[src/rtl/fifo_rd_stream.sv]
// rtl/fifo_rd_stream.sv - FIFO read-side drain into a 2-entry skid buffer with frame tagging
//
// Drains the dual-clock sample FIFO read port into a two-entry registered
// buffer and presents it as a valid/ready stream. Every FRAME_LEN-th accepted
// beat is tagged with m_last.
//
// Optional feature: define FIFO_RD_STATS_EN to add the underflow_cnt port and
// its saturating starvation counter.
//
// Ports:
//   rclk          in   read-domain clock
//   rrst_n        in   asynchronous active-low reset
//   rempty        in   FIFO empty flag (rclk domain)
//   rdata         in   FIFO word at read address, valid alongside rinc
//   rinc          out  FIFO pop, one word per cycle while high
//   rd_en         in   drain enable, gates new pops only
//   m_data        out  output sample (buffer head)
//   m_valid       out  m_data valid
//   m_ready       in   downstream accepts
//   m_last        out  current beat closes a frame
//   occupancy     out  buffer fill level 0..2
//   underflow_cnt out  starved-cycle count (FIFO_RD_STATS_EN only)
module fifo_rd_stream #(
   parameter int DATA_WIDTH = 16,
   parameter int FRAME_LEN  = 64
) (
   input  logic                  rclk,
   input  logic                  rrst_n,
   input  logic                  rempty,
   input  logic [DATA_WIDTH-1:0] rdata,
   output logic                  rinc,
   input  logic                  rd_en,
   output logic [DATA_WIDTH-1:0] m_data,
   output logic                  m_valid,
   input  logic                  m_ready,
   output logic                  m_last,
   output logic [1:0]            occupancy
`ifdef FIFO_RD_STATS_EN
   ,
   output logic [15:0]           underflow_cnt
`endif
);

   localparam int BW = (FRAME_LEN > 1) ? $clog2(FRAME_LEN) : 1;
   localparam logic [BW-1:0] LAST_BEAT = BW'(FRAME_LEN - 1);

   logic [DATA_WIDTH-1:0] head_q, head_d;
   logic [DATA_WIDTH-1:0] tail_q, tail_d;
   logic [1:0]            count_q, count_d;
   logic [BW-1:0]         beat_q, beat_d;
   logic                  fire;
   logic                  push;

   assign m_valid   = (count_q != 2'd0);
   assign m_data    = head_q;
   assign occupancy = count_q;
   assign fire      = m_valid & m_ready;

   // A full buffer may still pop when the head leaves this cycle; the reset
   // term keeps the FIFO pointer still while rrst_n is low.
   assign rinc = rrst_n & rd_en & ~rempty & ((count_q < 2'd2) | fire);
   assign push = rinc;

   assign m_last = m_valid & (beat_q == LAST_BEAT);

   always_comb begin
      head_d  = head_q;
      tail_d  = tail_q;
      count_d = count_q;
      case (count_q)
         2'd0: begin
            if (push) begin
               head_d  = rdata;
               count_d = 2'd1;
            end
         end
         2'd1: begin
            if (push && fire) begin
               head_d = rdata;
            end else if (push) begin
               tail_d  = rdata;
               count_d = 2'd2;
            end else if (fire) begin
               count_d = 2'd0;
            end
         end
         2'd2: begin
            // Push without fire cannot happen here: rinc is gated on fire.
            if (fire) begin
               head_d = tail_q;
               if (push) begin
                  tail_d = rdata;
               end else begin
                  count_d = 2'd1;
               end
            end
         end
         default: count_d = 2'd0;
      endcase
   end

   always_comb begin
      beat_d = beat_q;
      if (fire) begin
         beat_d = (beat_q == LAST_BEAT) ? '0 : beat_q + BW'(1);
      end
   end

   always_ff @(posedge rclk or negedge rrst_n) begin
      if (!rrst_n) begin
         head_q  <= '0;
         tail_q  <= '0;
         count_q <= 2'd0;
         beat_q  <= '0;
      end else begin
         head_q  <= head_d;
         tail_q  <= tail_d;
         count_q <= count_d;
         beat_q  <= beat_d;
      end
   end

`ifdef FIFO_RD_STATS_EN
   logic [15:0] uf_q, uf_d;

   // Counts cycles where downstream is ready and draining is enabled but no
   // sample is available; saturates rather than wrapping.
   always_comb begin
      uf_d = uf_q;
      if (m_ready && !m_valid && rd_en && (uf_q != 16'hFFFF)) begin
         uf_d = uf_q + 16'd1;
      end
   end

   always_ff @(posedge rclk or negedge rrst_n) begin
      if (!rrst_n) begin
         uf_q <= 16'd0;
      end else begin
         uf_q <= uf_d;
      end
   end

   assign underflow_cnt = uf_q;
`endif

endmodule
[config.mk]
export PLATFORM = ihp-sg13g2
export DESIGN_NAME = fifo_rd_stream
export DESIGN_NICKNAME = d
export VERILOG_FILES = /design/src/rtl/fifo_rd_stream.sv
export SDC_FILE = /design/constraint.sdc
export NUM_CORES = 1
export LEC_CHECK = 0
export BUFFER_PORTS_ARGS = -buffer_cell sg13g2_buf_2
export CAP_MARGIN = 10
export CORE_MARGIN = 24
export CORE_UTILIZATION = 54
export DETAILED_ROUTE_END_ITERATION = 8
export GPL_TIMING_DRIVEN = 0
export HOLD_SLACK_MARGIN = 0.1
export PLACE_DENSITY = 0.88
export SETUP_SLACK_MARGIN = 0.3
export SLEW_MARGIN = 0
export SYNTH_ARGS = -nofsm -noshare
export SYNTH_HDL_FRONTEND = slang
export SYNTH_SLANG_ARGS = --single-unit
[constraint.sdc]
create_clock -name rclk -period 1.23 [get_ports rclk]
set_clock_uncertainty 0.1 [all_clocks]
set_input_delay 0.246 -clock rclk [delete_from_list [all_inputs] [get_ports rclk]]
set_output_delay 0.246 -clock rclk [all_outputs]
set_load 0.1 [all_outputs]
[ihp-sg13g2_excerpts/config.mk]
# From ihp-sg13g2/config.mk (excerpt)
# A value set with ?= is a default, which the design's own settings replace.
export DONT_USE_CELLS += \
sg13g2_lgcp_1 \
sg13g2_sighold \
sg13g2_slgcp_1 \
sg13g2_dfrbp_2
export IO_PLACER_V ?= Metal2
export IO_PLACER_H ?= Metal3
export CORE_MARGIN ?= 17.5
export PLACE_DENSITY ?= 0.65
export MIN_ROUTING_LAYER    ?= Metal2
export MAX_ROUTING_LAYER    ?= Metal5
[ihp-sg13g2_excerpts/tech.lef]
# From ihp-sg13g2/lef/sg13g2_tech.lef (excerpt)
LAYER Metal2
  TYPE ROUTING ;
  DIRECTION VERTICAL ;
  PITCH 0.48 ;
  WIDTH 0.20 ;
END Metal2
LAYER Metal3
  TYPE ROUTING ;
  DIRECTION HORIZONTAL ;
  PITCH 0.42 ;
  WIDTH 0.20 ;
END Metal3
LAYER Metal4
  TYPE ROUTING ;
  DIRECTION VERTICAL ;
  PITCH 0.48 ;
  WIDTH 0.20 ;
END Metal4
LAYER Metal5
  TYPE ROUTING ;
  DIRECTION HORIZONTAL ;
  PITCH 0.42 ;
  WIDTH 0.20 ;
END Metal5
# From ihp-sg13g2/lef/sg13g2_stdcell.lef (excerpt)
SITE CoreSite
  CLASS CORE ;
  SIZE 0.48 BY 3.78 ;
END CoreSite
[ihp-sg13g2_excerpts/setRC.tcl]
# From ihp-sg13g2/setRC.tcl (excerpt)
# kohm/um and pF/um, for estimates until the routed wires are extracted.
set_layer_rc -layer Metal2 -resistance 2.53519E-03 -capacitance 1.69121E-04
set_layer_rc -layer Metal3 -resistance 1.54329E-03 -capacitance 1.82832E-04
set_layer_rc -layer Metal4 -resistance 6.31424E-04 -capacitance 1.66454E-04
set_layer_rc -layer Metal5 -resistance 6.84051E-04 -capacitance 8.57431E-05
set_wire_rc -signal -resistance 2.07259E-03 -capacitance 1.73072E-04
set_wire_rc -clock -resistance 2.48603E-03 -capacitance 1.44812E-04
[ihp-sg13g2_excerpts/cells.lib]
/* Parts of the Liberty data used for synthesis and timing (excerpt, values as in the source).
   Cells: for some kinds of gate, the type with the most instances after synthesis of run 1. Some
   cells of the worst setup path after synthesis of run 1 are included. Some of that path's arcs
   have their delay table, with only the index points near the path's slews and loads. The other
   tables are samples, cut to their first index points. Other cells, attributes and tables are
   omitted. */
/* ihp-sg13g2/lib/sg13g2_stdcell_typ_1p20V_25C.lib */
library (sg13g2_stdcell_typ_1p20V_25C) {
  delay_model : table_lookup;
  capacitive_load_unit (1,pf);
  leakage_power_unit : "1pW";
  time_unit : "1ns";
  voltage_unit : "1V";
  nom_temperature : 25;
  nom_voltage : 1.2;
  operating_conditions (sg13g2_stdcell_typ_1p20V_25C) {
    process : 1;
    temperature : 25;
    voltage : 1.2;
  }
  lu_table_template (TIMING_DELAY_7x7ds1) {
    variable_1 : input_net_transition;
    variable_2 : total_output_net_capacitance;
  }
  power_lut_template (passive_POWER_7x1ds1) {
    variable_1 : input_transition_time;
  }
  cell (sg13g2_buf_1) {
    area : 7.2576;
    pin (X) {
      direction : "output";
      function : "A";
      timing () {
        related_pin : "A";
        timing_sense : positive_unate;
        timing_type : combinational;
        cell_rise (TIMING_DELAY_7x7ds1) {
          index_1 ("0.0186, 0.0966");
          index_2 ("0.108, 0.18");
          values ( \
            "0.350969, 0.551218", \
            "0.385024, 0.585176" \
          );
        }
      }
    }
    pin (A) {
      direction : "input";
      capacitance : 0.00226339;
    }
  }
  cell (sg13g2_dfrbpq_1) {
    area : 48.9888;
    cell_leakage_power : 510.516;
    pin (Q) {
      direction : "output";
      function : "IQ";
      timing () {
        related_pin : "CLK";
        timing_sense : non_unate;
        timing_type : rising_edge;
        cell_rise (TIMING_DELAY_7x7ds1) {
          index_1 ("0.0186, 0.0966");
          index_2 ("0.0648, 0.108, 0.18");
          values ( \
            "0.336742, 0.456284, 0.655461", \
            "0.374646, 0.494267, 0.693571" \
          );
        }
      }
    }
    pin (CLK) {
      direction : "input";
      capacitance : 0.00276968;
      internal_power () {
        rise_power (passive_POWER_7x1ds1) {
          index_1 ("0.0186, 0.0966, 0.174");
          values ( \
            "0.0110468, 0.0106605, 0.0106869" \
          );
        }
      }
    }
    pin (D) {
      direction : "input";
      capacitance : 0.00141962;
    }
    pin (RESET_B) {
      direction : "input";
      capacitance : 0.00508666;
    }
    ff (IQ,IQN) {
      clear : "RESET_B'";
      clocked_on : "CLK";
      next_state : "D";
    }
  }
  cell (sg13g2_mux2_1) {
    area : 18.144;
    cell_leakage_power : 246.339;
    pin (X) {
      direction : "output";
      function : "(!S*A0)+(S*A1)";
    }
    pin (A0) {
      direction : "input";
      capacitance : 0.00278055;
    }
    pin (A1) {
      direction : "input";
      capacitance : 0.00288461;
    }
    pin (S) {
      direction : "input";
      capacitance : 0.00505031;
    }
  }
  cell (sg13g2_nand2_1) {
    area : 7.2576;
    cell_leakage_power : 81.2456;
    pin (Y) {
      direction : "output";
      function : "!(A*B)";
      timing () {
        related_pin : "B";
        timing_sense : negative_unate;
        timing_type : combinational;
        cell_fall (TIMING_DELAY_7x7ds1) {
          index_1 ("0.3294, 0.6408");
          index_2 ("0.001, 0.0234");
          values ( \
            "0.0923331, 0.247586", \
            "0.116725, 0.327295" \
          );
        }
      }
    }
    pin (A) {
      direction : "input";
      capacitance : 0.00288593;
    }
    pin (B) {
      direction : "input";
      capacitance : 0.00297812;
    }
  }
  cell (sg13g2_nor2_1) {
    area : 7.2576;
    pin (Y) {
      direction : "output";
      function : "!(A+B)";
      timing () {
        related_pin : "B";
        timing_sense : negative_unate;
        timing_type : combinational;
        cell_rise (TIMING_DELAY_7x7ds1) {
          index_1 ("0.0186, 0.0966");
          index_2 ("0.0648, 0.108");
          values ( \
            "0.406183, 0.654438", \
            "0.442158, 0.690831" \
          );
        }
      }
    }
    pin (A) {
      direction : "input";
      capacitance : 0.00304068;
    }
    pin (B) {
      direction : "input";
      capacitance : 0.00291906;
    }
  }
  cell (sg13g2_or2_1) {
    area : 9.072;
    pin (X) {
      direction : "output";
      function : "(A+B)";
      timing () {
        related_pin : "A";
        timing_sense : positive_unate;
        timing_type : combinational;
        cell_rise (TIMING_DELAY_7x7ds1) {
          index_1 ("0.174, 0.3294, 0.6408, 1.263");
          index_2 ("0.001, 0.0234");
          values ( \
            "0.117497, 0.184864", \
            "0.152188, 0.221451", \
            "0.198737, 0.275622", \
            "0.261431, 0.350174" \
          );
        }
      }
    }
    pin (A) {
      direction : "input";
      capacitance : 0.00246875;
    }
    pin (B) {
      direction : "input";
      capacitance : 0.00229712;
    }
  }
  cell (sg13g2_xnor2_1) {
    area : 14.5152;
    cell_leakage_power : 194.767;
    pin (Y) {
      direction : "output";
      function : "!(A^B)";
    }
    pin (A) {
      direction : "input";
      capacitance : 0.00562179;
    }
    pin (B) {
      direction : "input";
      capacitance : 0.00508831;
    }
  }
}
Word-level counts from Yosys, hierarchy flattened:

Index checks and enable logic that the tools add are counted.

* bits in registers: 40
* input port bits: 21
* output and inout port bits: 21
* word-level logic and storage cells: 46

* eq/ne operators: 9
* muxes and demuxes: 16
* reductions and logical operators: 8
* magnitude comparators: 1
* add/subtract/negate cells: 1
* bitwise logic cells: 7

Operator list (count)
* $mux W16: 6
* $pmux W16 S3: 1
* $pmux W16 S2: 1
* $mux W2: 6
* $ne A2 B2 Y1 const B: 5
* $add A6 B1 Y6 const B: 1
* $eq A6 B6 Y1 const B: 1
* $mux W6: 1
* $pmux W2 S3: 1
* $and A1 B1 Y1: 5
* $reduce_and A5 Y1: 1
* $reduce_and A4 Y1: 1
* $reduce_bool A2 Y1: 2
* $ne A3 B3 Y1 const B: 1
* $reduce_and A3 Y1: 1
* $reduce_bool A3 Y1: 1
* $eq A2 B1 Y1 const B: 1
* $eq A2 B2 Y1 const B: 1
* $logic_not A2 Y1: 1
* $lt A2 B2 Y1 const B: 1
* $logic_and A1 B1 Y1: 1
* $not A1 Y1: 1
* $or A1 B1 Y1: 1

Longest topological paths before layout:

Gate-level depths: netlist of run 1.

* word-level depth: 7
* mapped depth: 7
* mapped depth without buffers: 4

Worst setup path after synthesis of run 1:

OpenSTA, ideal clock, no wires.

* path kind: reg2out
* start: register count_q[1], in the netlist occupancy[1]
* end: output port m_last
* stages on the path, launching flop included: 5
* required time: 884 ps
* path slack: -901 ps
* buffers on the path: 1
* data arrival time: 1785 ps
* path through: dfrbpq_1 > or2_1 > buf_1 > nand2_1 > nor2_1

* longest elaborated chain between the ends: 2

RTL lines
* start, declared: line 49 `logic [1:0] count_q, count_d;`
* start signal, assigned: line 118 `count_q <= count_d;`
* $reduce_bool A2 Y1: line 54 `assign m_valid = (count_q != 2'd0);`
* net m_valid: line 34 `output logic m_valid,`
* $and A1 B1 Y1: line 64 `assign m_last = m_valid & (beat_q == LAST_BEAT);`
* end, declared: line 36 `output logic m_last,`

The timed path passes the listed nets, and every way through them passes these cells.

Worst setup path in the final report of run 1:

* start: register beat_q[1]
* end: output port m_last

* longest elaborated chain between the ends: 2

RTL lines
* start, declared: line 50 `logic [BW-1:0] beat_q, beat_d;`
* start signal, assigned: line 119 `beat_q <= beat_d;`
* $eq A6 B6 Y1: line 64
* $and A1 B1 Y1: line 64

No other way between the ends.

Use of the excerpt's cells after synthesis of run 1:

Instances and area
* mux2_1: count 49, area of all instances 889.1 um^2
* dfrbpq_1: count 40, area of all instances 1959.6 um^2
* nand2_1: count 5, area of all instances 36.3 um^2
* xnor2_1: count 4, area of all instances 58.1 um^2
* nor2_1: count 3, area of all instances 21.8 um^2
* or2_1: count 2, area of all instances 18.1 um^2
* buf_1: count 1, area of all instances 7.3 um^2
* other types (18): count 28, area of all instances 370.1 um^2
* total: count 132, area of all instances 3360.2 um^2

Worst setup path after synthesis of run 1, arc by arc:

OpenSTA, ideal clock, no wires.

* path kind: reg2out
* launch clock arrival: 0.0000 ns

Arc by arc
* dfrbpq_1: pins CLK->Q, edge in and out rise->rise, input transition 0.0000 ns, fanout 8, load capacitance 0.1200 pF, cell delay 0.4804 ns, arrival at the output 0.4804 ns
* or2_1: pins A->X, edge in and out rise->rise, input transition 0.4905 ns, fanout 1, load capacitance 0.0023 pF, cell delay 0.1805 ns, arrival at the output 0.6609 ns
* buf_1: pins A->X, edge in and out rise->rise, input transition 0.0370 ns, fanout 5, load capacitance 0.1118 pF, cell delay 0.3697 ns, arrival at the output 1.0306 ns
* nand2_1: pins B->Y, edge in and out rise->fall, input transition 0.4606 ns, fanout 1, load capacitance 0.0028 pF, cell delay 0.1173 ns, arrival at the output 1.1479 ns
* nor2_1: pins B->Y, edge in and out fall->rise, input transition 0.0810 ns, fanout 1, load capacitance 0.1000 pF, cell delay 0.6375 ns, arrival at the output 1.7854 ns

* data arrival time: 1.7854 ns
* required time: 0.8840 ns
* path slack: -0.9014 ns

==> summary.md, run 1 <==
| Metric | Value |
|---|---|
| CP bufs+invs | 1 |
| Largest family of logic cells by synthesized area | multiplexers |
| Flop and latch count out of synthesis | 40 |
| Pre-CTS setup slack | -0.818 ns |
| Syn_nets | approximately 150 |
| CTS Buf Count | 9 |
| N_taps | 0 |
| Post-synthesis xor/xnor area fraction | ~2.6% |
| Worst Hold Endpoint | tail_q[3]$_DFFE_PN0P_ |
| Worst R2R Setup Slack | -0.06 ns |
| Crit path cell chain | and2_1, nand4_1, nor2_2, buf_8 |
| Tcrit/Tclk final | 106% |
| Synthesized cell area | about 3400 sq um |
| Worst stage delay on the critical path | approximately 0.20 ns |
| Critical path origin | beat_q[1]$_DFFE_PN0P_ |
| Compound-Gate Fraction of Synth Area | about 1.6% |
| Worst-skew pair later-pin latency | about 0.23 ns |
| Maximum clock rate | 0.766 GHz |
| Seq/Total Area, Yosys | between 50% and 60% |
| Max cap viols | 0 |
| Min-delay worst type | in2reg |
| Hold Vio Cnt, Final | 0 |
| Core area | about 6000 sq um |
| FF-to-FF path depth | 10 |
| Mapped Cells | roughly 130 |
| Worst hold path stage count | 2 |
| Vias in the first global route | between 1,000 and 1,500 |
| P per Cell Area | just under 900 nW/um^2 |
| Min-delay src | rdata[3] |
| Initial DRC count | about 140 |
| Post-DP HPWL | roughly 5000 microns |
| GRT Total Usage | between 6 and 7% |
| Period minus WS final | 1.31 ns |
| Nets | ~250 |
| Starting Density | between 50% and 60% |
| Port buffer count | 40 |
| Sink Count | 40 |
| Max Root-Sink Buffers | 2 |
| First-pass DRT Iterations | 4 |
| Io pins | 42 |
| Root buffer cell | buf_4 |
| Worst IR Drop VDD | 7.01 mV |
| Max Slew Vio Count | 0 |
| Status | complete, but fails checks |
| CP delay by family, top | simple AND/OR/NAND/NOR gates |
| Final setup viols | 21 |
| CP Data Required Time | 0.88 ns |
| DRT antenna net count | 0 |
| Final weighted congestion in routability-driven placement | between 0.5 and 0.6 |
| CTS tree | built |
| CP max FO | 2 |
| Failing checks | negative setup slack |
| Std cell rows | 20 |
| Reg-to-reg endpoint | tail_q[12]$_DFFE_PN0P_ |
| Simple-Gate Fraction of Synth Area | roughly 5.7% |
| Post-Route WL | 9040 microns |
| Total design power | about 4.7 mW |
| Via Count | 1,515 |
| DIE HEIGHT | about 130 microns |
| Die X | between 100 and 150 microns |
| Worst-path clk slew | roughly 0.050 ns |
| Remaining DRCs | 0 |
| Total Neg Setup Slack | -0.691 ns |
| Worst slew pin tran | 0.242 ns |
| Largest net degree at the start of global routing | 9 |
| Endpoint class of the critical path | primary output |
| First-pass GRT wire length | ~11,000 microns |
| Die Footprint | between 15,000 and 20,000 sq um |
| Crit Reg-Reg Startpoint | occupancy[1]$_DFFE_PN0P_ |
| Avg Inst Size Synth | 25.5 sq um |
| Vias/cell | approximately 6.6 |
| Layout area overhead | 58.4% |
| Unrepaired setup endpoints after global routing | true |
| Max-fanout violation count | 0 |
| Worst setup margin | -0.0759 ns |
| Leakage | approximately 120 nW |
| H-tree depth | 3 |
| Yosys warns | 1 |
| Antenna violations before repair | 0 |
| Critical path startpoint category | flip-flop |
| Routed len/inst | between 30 and 40 microns |
| Congestion Overflow GR | 0 |
| Crit path kind | reg2out |
| Inserted Diodes | 0 |
| Share of layout cells above drive strength 1 | between 40 and 50% |
| Slew margin rel. | between 90% and 100% |
| CP max stage cell | dfrbpq_2 |
| Post-synthesis mux area share | 26.5% |
| CP Data Arrival Time | 0.96 ns |
| Distinct cell type count after synthesis | 25 |
==> sequential cells by signal, summed over array words and instances, names as in the netlist <==
register and count:
m_data 16, occupancy 2, tail_q 16, beat_q 6
==> logic make-up after synthesis <==
kind of cell / Yosys count
AO/OA/AOI/OAI: 5
XOR/XNOR: 6
buffers and inverters: 11
flip-flops: 40
multiplexers: 49
AND/OR/NAND/NOR: 21
==> stage by stage <==
stage / util, % / hold slack (ns) / area (sq um) / instances
after CTS: 84.7 / 0.111 / 5040 / 218
after global placement: 63.7 / 0.170 / 3790 / 172
final: 89.5 / 0.113 / 5320 / 230
after detailed placement: 65.2 / 0.176 / 3880 / 184
after global routing: 89.5 / 0.104 / 5320 / 230
after floorplan: - / 0.159 / 3430 / 132
==> Yosys cell counts (all sizes together) <==
cell    instances  share of area (%)
o21ai           1               0.27
nor2            3               0.65
nand3           3               0.81
mux2           49                 26
and2            1               0.27
and3            1               0.38
xnor2           4                1.7
a21oi           2               0.70
or2             2               0.54
inv             3               0.49
nand4           1               0.32
buf             8                4.8
nor3            1               0.27
nor2b           3                1.0
xor2            2               0.86
a22oi           2               0.65
dfrbpq         40                 58
nand3b          1               0.38
nand2           5                1.1
==> layout by cell type (no fill, tap or decap), types with 2 or more instances in the layout <==
cell / n
nor2b_2: 3
dfrbpq_1: 21
buf_16: 18
mux2_1: 49
or2_1: 2
xnor2_1: 4
buf_4: 11
nand2_2: 2
nor2_2: 3
xor2_1: 2
a22oi_1: 2
nand2_1: 3
inv_1: 3
buf_1: 26
buf_2: 21
buf_8: 29
a21oi_2: 2
dfrbpq_2: 19
nand3_1: 3
==> repair_timing <==
action / in CTS / in global routing
pin swaps: 9 / 6
setup endpoints to repair: 58 / 58
gates resized for setup: 96 / 34
hold buffers: 0 / 1
endpoints found under the hold margin: 0 / 1
setup buffers: 18 / 11
==> routing by layer <==
layer   up-vias  global-route usage, %  wire (microns)
Metal5        -                      0               4
Metal4        2                      0             191
Metal3       44                   8.94            3300
Metal2      776                   20.0            5540
Metal1      693                      -               -
==> worst register-to-register path, stage by stage (launching register included) <==
cell and delay [ns]:
dfrbpq_2 0.20, buf_8 0.08, buf_2 0.08, buf_8 0.08, inv_1 0.05, a22oi_1 0.05, or2_1 0.13, buf_8 0.09
buf_16 0.08, buf_16 0.08, mux2_1 0.14
==> final cells by class <==
cell class / instances / area [sq um]
flip-flops and latches: 40 / 1990
repair buffers: 82 / 1660
multi-input cells: 81 / 1260
fillers: 135 / 628
plain buffers: 8 / 214
clock buffers: 16 / 181
inverters: 3 / 16.3
==> how the worst max path moves through the flow <==
stage	endpoint	slack [ns]	cells after the start
3_5_place_dp	m_data[13]$_DFFE_PN0P_	-0.82	10
3_3_place_gp	m_data[10]$_DFFE_PN0P_	-0.50	7
2_1_floorplan	m_last	-0.11	4
4_1_cts	m_last	-0.04	4
6_report	m_last	-0.08	4
5_1_grt	m_last	-0.15	4
==> report_power, final <==
group	total (mW)	switching, mW	internal, mW
clock network	0.679	0.346	0.333
registers	2.50	0.206	2.30
logic	1.48	0.795	0.687
No activity file was read; power rests on OpenSTA's default activity.
==> run 2, diff against run 1 <==
Settings changed: SKIP_LAST_GASP from default to 1.
==> run 2 against run 1 <==
  * The run still ends with negative setup slack unresolved
  * Die area stayed put
  * Combinational power is 3% higher
  * Routed wire length down 6.4%
  * Final cell count increased by 0.43%
  * Sequential power hardly changed
  * First-iteration DRC count fell by 41%
  * Total power rose by 0.80%
  * Register-to-register slack got worse by 0.06 ns
  * Via count decreased by 5.5%
  * Non-clock buffer count is 1 higher
  * Global-route usage about the same
==> summary.md, run 2 (same netlist as run 1, synthesis figures left out) <==
| Metric | Value |
|---|---|
| Vias in the first global route | approximately 1,500 |
| Via Count | about 1,400 |
| Switching Share | between 20% and 30% |
| Placed Cells | 184 |
| Remaining DRCs | 0 |
| WL Metal4 | around 330 microns |
| Max Slew Vio Count | 0 |
| Min-delay worst type | in2reg |
| Die X | roughly 130 microns |
| Post-Route WL | approximately 8500 microns |
| P per Cell Area | 874 nW/um^2 |
| Final Util | about nine tenths |
| Metal2 wire length | approximately 5000 microns |
| Max-fanout violation count | 0 |
| WHS | roughly 0.11 ns |
| N_taps | 0 |
| Congestion Overflow GR | 0 |
| Clk pwr share | 14.1% |
| Status | complete, but fails checks |
| Switch Pwr | around 1.3 mW |
| First-pass DRT Iterations | 4 |
| Layout area overhead | 60.0% |
| Period minus WS final | approximately 1.3 ns |
| Sequential power share | around 53% |
| DIE HEIGHT | 127 microns |
| Initial DRC count | 82 |
| Starting Density | roughly 56% |
| Final non-filler cell total | roughly 230 |
| Root buffer cell | buf_4 |
| Port buffer count | 40 |
| Critical path origin | occupancy[1]$_DFFE_PN0P_ |
| Worst-skew pair later-pin latency | between 0.2 and 0.25 ns |
| CP Data Arrival Time | around 1.4 ns |
| Hold_buf cts | 0 |
| Post-DP HPWL | ~5000 microns |
| DR top layer | Metal4 |
| Max Root-Sink Buffers | 2 |
| Critical path startpoint category | flip-flop |
| Antenna violations before repair | 0 |
| Failing checks | negative setup slack |
| Min-delay src | rdata[10] |
| Commonest cells after routing, fill and taps aside | 49 x mux2_1, 31 x buf_1, 25 x buf_8 |
| CTS tree | built |
| Unrepaired setup endpoints after global routing | true |
| Inserted Diodes | 0 |
| Vias/cell | approximately 6.2 |
| Worst-path clk slew | 0.05 ns |
| Core area | 5950 sq um |
| Commonest non-fill, non-tap cell in the layout | mux2_1 |
| DRT antenna net count | 0 |
| Final weighted congestion in routability-driven placement | between 0.5 and 0.6 |
| GRT Total Usage | slightly below 7% |
| Max cap viols | 0 |
| Slew margin rel. | 89.9% |
| Leakage | about 110 nW |
| Endpoint class of the critical path | flip-flop |
| Routed len/inst | approximately 37 microns |
| Total Neg Setup Slack | -1.72 ns |
| H-tree depth | 3 |
| Sink Count | 40 |
| Crit path kind | reg2reg |
| CTS Buf Count | 9 |
| Worst setup margin | -0.118 ns |
| Maximum clock rate | between 0.7 and 0.8 GHz |
| Die Footprint | approximately 16,000 sq um |
| Internal | around 3.4 mW |
| First-pass GRT wire length | 11,500 microns |
| Metal3 wire len | around 3200 microns |
| CP Data Required Time | 1.24 ns |
| Hold Vio Cnt, Final | 0 |
| Nets | 247 |
| Worst IR Drop VDD | about 6 mV |
| Tcrit/Tclk final | 110% |
| Share of layout cells above drive strength 1 | 47.2% |
| Std cell rows | 20 |
| CP max FO | 6 |
| Io pins | 42 |
| Crit Reg-Reg Startpoint | occupancy[1]$_DFFE_PN0P_ |
| Gate power share | 32.6% |
| Pre-CTS setup slack | -0.818 ns |
| Largest net degree at the start of global routing | 9 |
| Final setup viols | 28 |
| Worst slew pin tran | about 0.25 ns |
==> run 2: cell count changes in the layout (fill, tap and decap cells not counted), sizes merged <==
cell         previous run  this run
buf                   105       107
dlygate4sd3             1         0
==> run 2: repair_timing <==
item | in CTS | in global routing
setup buffers | 18 | 13
gates resized for setup | 94 | 34
pin swaps | 8 | 3
setup endpoints to repair | 58 | 59
==> run 2: worst paths after layout <==
check                                    endpoint  slack (ns)  cells after the start
setup / recovery            tail_q[4]$_DFFE_PN0P_       -0.12                     10
hold reg to reg             beat_q[4]$_DFFE_PN0P_        0.20                      1
hold / removal             tail_q[10]$_DFFE_PN0P_        0.11                      2
min in group asynchronous   tail_q[7]$_DFFE_PN0P_        0.24                      2
max in group asynchronous  m_data[11]$_DFFE_PN0P_        0.46                      3
setup reg to reg            tail_q[4]$_DFFE_PN0P_       -0.12                     10
==> run 2: critical path, stage by stage (launching register included) <==
cell      delay, ns
dfrbpq_2       0.21
buf_8          0.08
buf_1          0.08
buf_8          0.09
inv_1          0.06
a22oi_1        0.09
or2_1          0.11
buf_8          0.09
buf_4          0.10
buf_16         0.07
mux2_1         0.16
==> run 2: cell type report <==
class	instances	area [sq um]
Sequential cell	40	2000
Timing Repair Buffer	83	1710
Multi-Input combinational cell	81	1260
Fill cell	136	573
Buffer	8	214
Clock buffer	16	181
Inverter	3	16.3
==> run 2: stage by stage <==
step / power (mW) / cell area (sq um)
2_1_floorplan: 3.21 / 3430
6_report: 4.70 / 5380
5_1_grt: 4.84 / 5380
3_5_place_dp: 3.48 / 3880
3_3_place_gp: 3.43 / 3790
4_1_cts: 4.47 / 5000
==> run 2: layer usage <==
layer | global-route usage [%] | vias up
Metal2 | 19.5 | 710
Metal5 | 0 | -
Metal1 | - | 684
Metal4 | 0.351 | 0
Metal3 | 8.98 | 37
==> run 2: power groups by stage <==
stage	Combinational (mW)	Sequential, mW	Clock, mW
after floorplan	0.308	2.91	0
after global placement	1.02	2.41	0
after detailed placement	1.05	2.43	0
after CTS	1.38	2.45	0.643
after global routing	1.58	2.53	0.725
final	1.53	2.51	0.664
==> run 3, diff against run 2 <==
Settings changed: MAX_ROUTING_LAYER from default to Metal4.
==> run 3 against run 2 <==
  * The flow still finishes with violations (negative setup slack)
  * Critical endpoint is now tail_q[0]$_DFFE_PN0P_
  * Critical path depth decreased by 1
  * Clock power decreased by 1%
  * Final area grew 0.10%
==> summary.md, run 3 (same netlist as run 1, synthesis figures left out) <==
| Metric | Value |
|---|---|
| Status | complete, but fails checks |
| Failing checks | negative setup slack |
| CP max FO | 8 |
| Slew margin rel. | about nine tenths |
| CP Data Required Time | about 1.2 ns |
| Sink Count | 40 |
| Max cap viols | 0 |
| Max Root-Sink Buffers | 2 |
| Commonest non-fill, non-tap cell in the layout | mux2_1 |
| Total design power | 4.69 mW |
| Initial DRC count | around 140 |
| Max-fanout violation count | 0 |
| Post-Route WL | ~8500 microns |
| DRT antenna net count | 0 |
| Worst-path clk slew | roughly 0.050 ns |
| Antenna violations before repair | 0 |
| Worst slew pin tran | between 0.2 and 0.3 ns |
| Vias/cell | about 6.2 |
| CP max stage cell | dfrbpq_2 |
| Maximum clock rate | between 0.7 and 0.8 GHz |
| Vias in the first global route | around 1,500 |
| Worst stage delay on the critical path | approximately 0.21 ns |
| Worst setup margin | -0.0916 ns |
| Hold_buf cts | 0 |
| H-tree depth | 3 |
| CP Data Arrival Time | between 1 and 1.5 ns |
| Worst IR Drop VDD | between 6 and 7 mV |
| Design Area, Final | 5380 sq um |
| CP bufs+invs | 5 |
| GRT Total Usage | a little under a tenth |
| First-pass GRT wire length | about 12,000 microns |
| CTS tree | built |
| CTS Buf Count | 9 |
| Unrepaired setup endpoints after global routing | true |
| Crit path kind | reg2reg |
| Min-delay worst type | in2reg |
| Final setup viols | 20 |
| Largest net degree at the start of global routing | 9 |
| Root buffer cell | buf_4 |
| First-pass DRT Iterations | 4 |
| Register Area | 2000 sq um |
| Leakage | 117 nW |
| Max Slew Vio Count | 0 |
| N_taps | 0 |
| Congestion Overflow GR | 0 |
| Worst-skew pair later-pin latency | 0.22 ns |
| Port buffer count | 40 |
| Pre-CTS setup slack | -0.818 ns |
| Via Count | about 1,400 |
| DIE HEIGHT | 127 microns |
| Period minus WS final | about 1.3 ns |
| Hold Vio Cnt, Final | 0 |
| Final Util | 90.5% |
| Routed len/inst | 37.2 microns |
| Tcrit/Tclk final | 107% |
| WHS | about 0.12 ns |
| Io pins | between 40 and 50 |
| Die X | 127 microns |
| Die Footprint | ~16,000 sq um |
| Remaining DRCs | 0 |
| CP delay by family, top | buffers and inverters |
| Layout area overhead | 60.2% |
| Commonest cells after routing, fill and taps aside | 49 x mux2_1, 29 x buf_1, 26 x buf_8 |
| Crit path cell chain | nor2b_2, buf_8, buf_16, a22oi_1, or2_1, buf_8, buf_16, buf_16, mux2_1 |
| Inserted Diodes | 0 |
| Fillers | approximately 120 |
| Multi-input logic area | ~1300 sq um |
| Nets | roughly 250 |
| Starting Density | between 50% and 60% |
| Std cell rows | 20 |
| Core area | 5950 sq um |
| Post-DP HPWL | approximately 5000 microns |
| DP Area | between 3000 and 4000 sq um |
| P per Cell Area | around 870 nW/um^2 |
| Worst R2R Setup Slack | -0.09 ns |
| Share of layout cells above drive strength 1 | 47.4% |
| Critical path startpoint category | flip-flop |
| Final weighted congestion in routability-driven placement | approximately 0.64 |
| Endpoint class of the critical path | flip-flop |
| Most used cell, CP | buf_16 |
-- run 3: routing by layer --
layer	wire, microns	track usage [%]
Metal2	5120	19.6
Metal3	3150	8.96
Metal4	278	0.351
Metal5	0	-
-- run 3: timing repair --
item,CTS,global route
setup buffers,18,12
resized for setup,94,37
setup endpoints to repair,58,59
pin swaps,8,3
-- run 3: path summary, 6_finish.rpt --
path | from | to | cells past startpoint
min in group asynchronous | rrst_n | tail_q[7]$_DFFE_PN0P_ | 2
worst max register to register | occupancy[1]$_DFFE_PN0P_ | tail_q[0]$_DFFE_PN0P_ | 9
worst min register to register | beat_q[5]$_DFFE_PN0P_ | beat_q[5]$_DFFE_PN0P_ | 1
max in group asynchronous | rrst_n | m_data[11]$_DFFE_PN0P_ | 3
worst max-delay path | occupancy[1]$_DFFE_PN0P_ | tail_q[0]$_DFFE_PN0P_ | 9
worst min-delay path | rdata[10] | tail_q[10]$_DFFE_PN0P_ | 2
-- run 3: power breakdown --
| group | internal, mW | switching [mW] |
|---|---|---|
| Clock | 0.333 | 0.324 |
| Sequential | 2.30 | 0.206 |
| Combinational | 0.732 | 0.791 |
| Total | 3.36 | 1.32 |
-- run 3: final cells by class --
class / count / area share, %
buffer: 8 / 3.98
clock buffer: 16 / 3.37
inverter: 3 / 0.303
multi-input combinational: 81 / 23.4
sequential: 40 / 37.1
timing repair buffer: 82 / 31.9
-- run 3: worst reg2reg max path: stages (launching register included) --
cell      delay [ns]
dfrbpq_2        0.21
nor2b_2         0.13
buf_8           0.10
buf_16          0.07
a22oi_1         0.07
or2_1           0.14
buf_8           0.09
buf_16          0.07
buf_16          0.08
mux2_1          0.15
-- run 3: stage by stage --
stage	setup TNS (ns)	std cells
2_1_floorplan	-1.50	132
3_3_place_gp	-13.58	172
3_5_place_dp	-20.30	184
4_1_cts	-0.108	218
5_1_grt	-2.16	230
6_report	-1.10	230
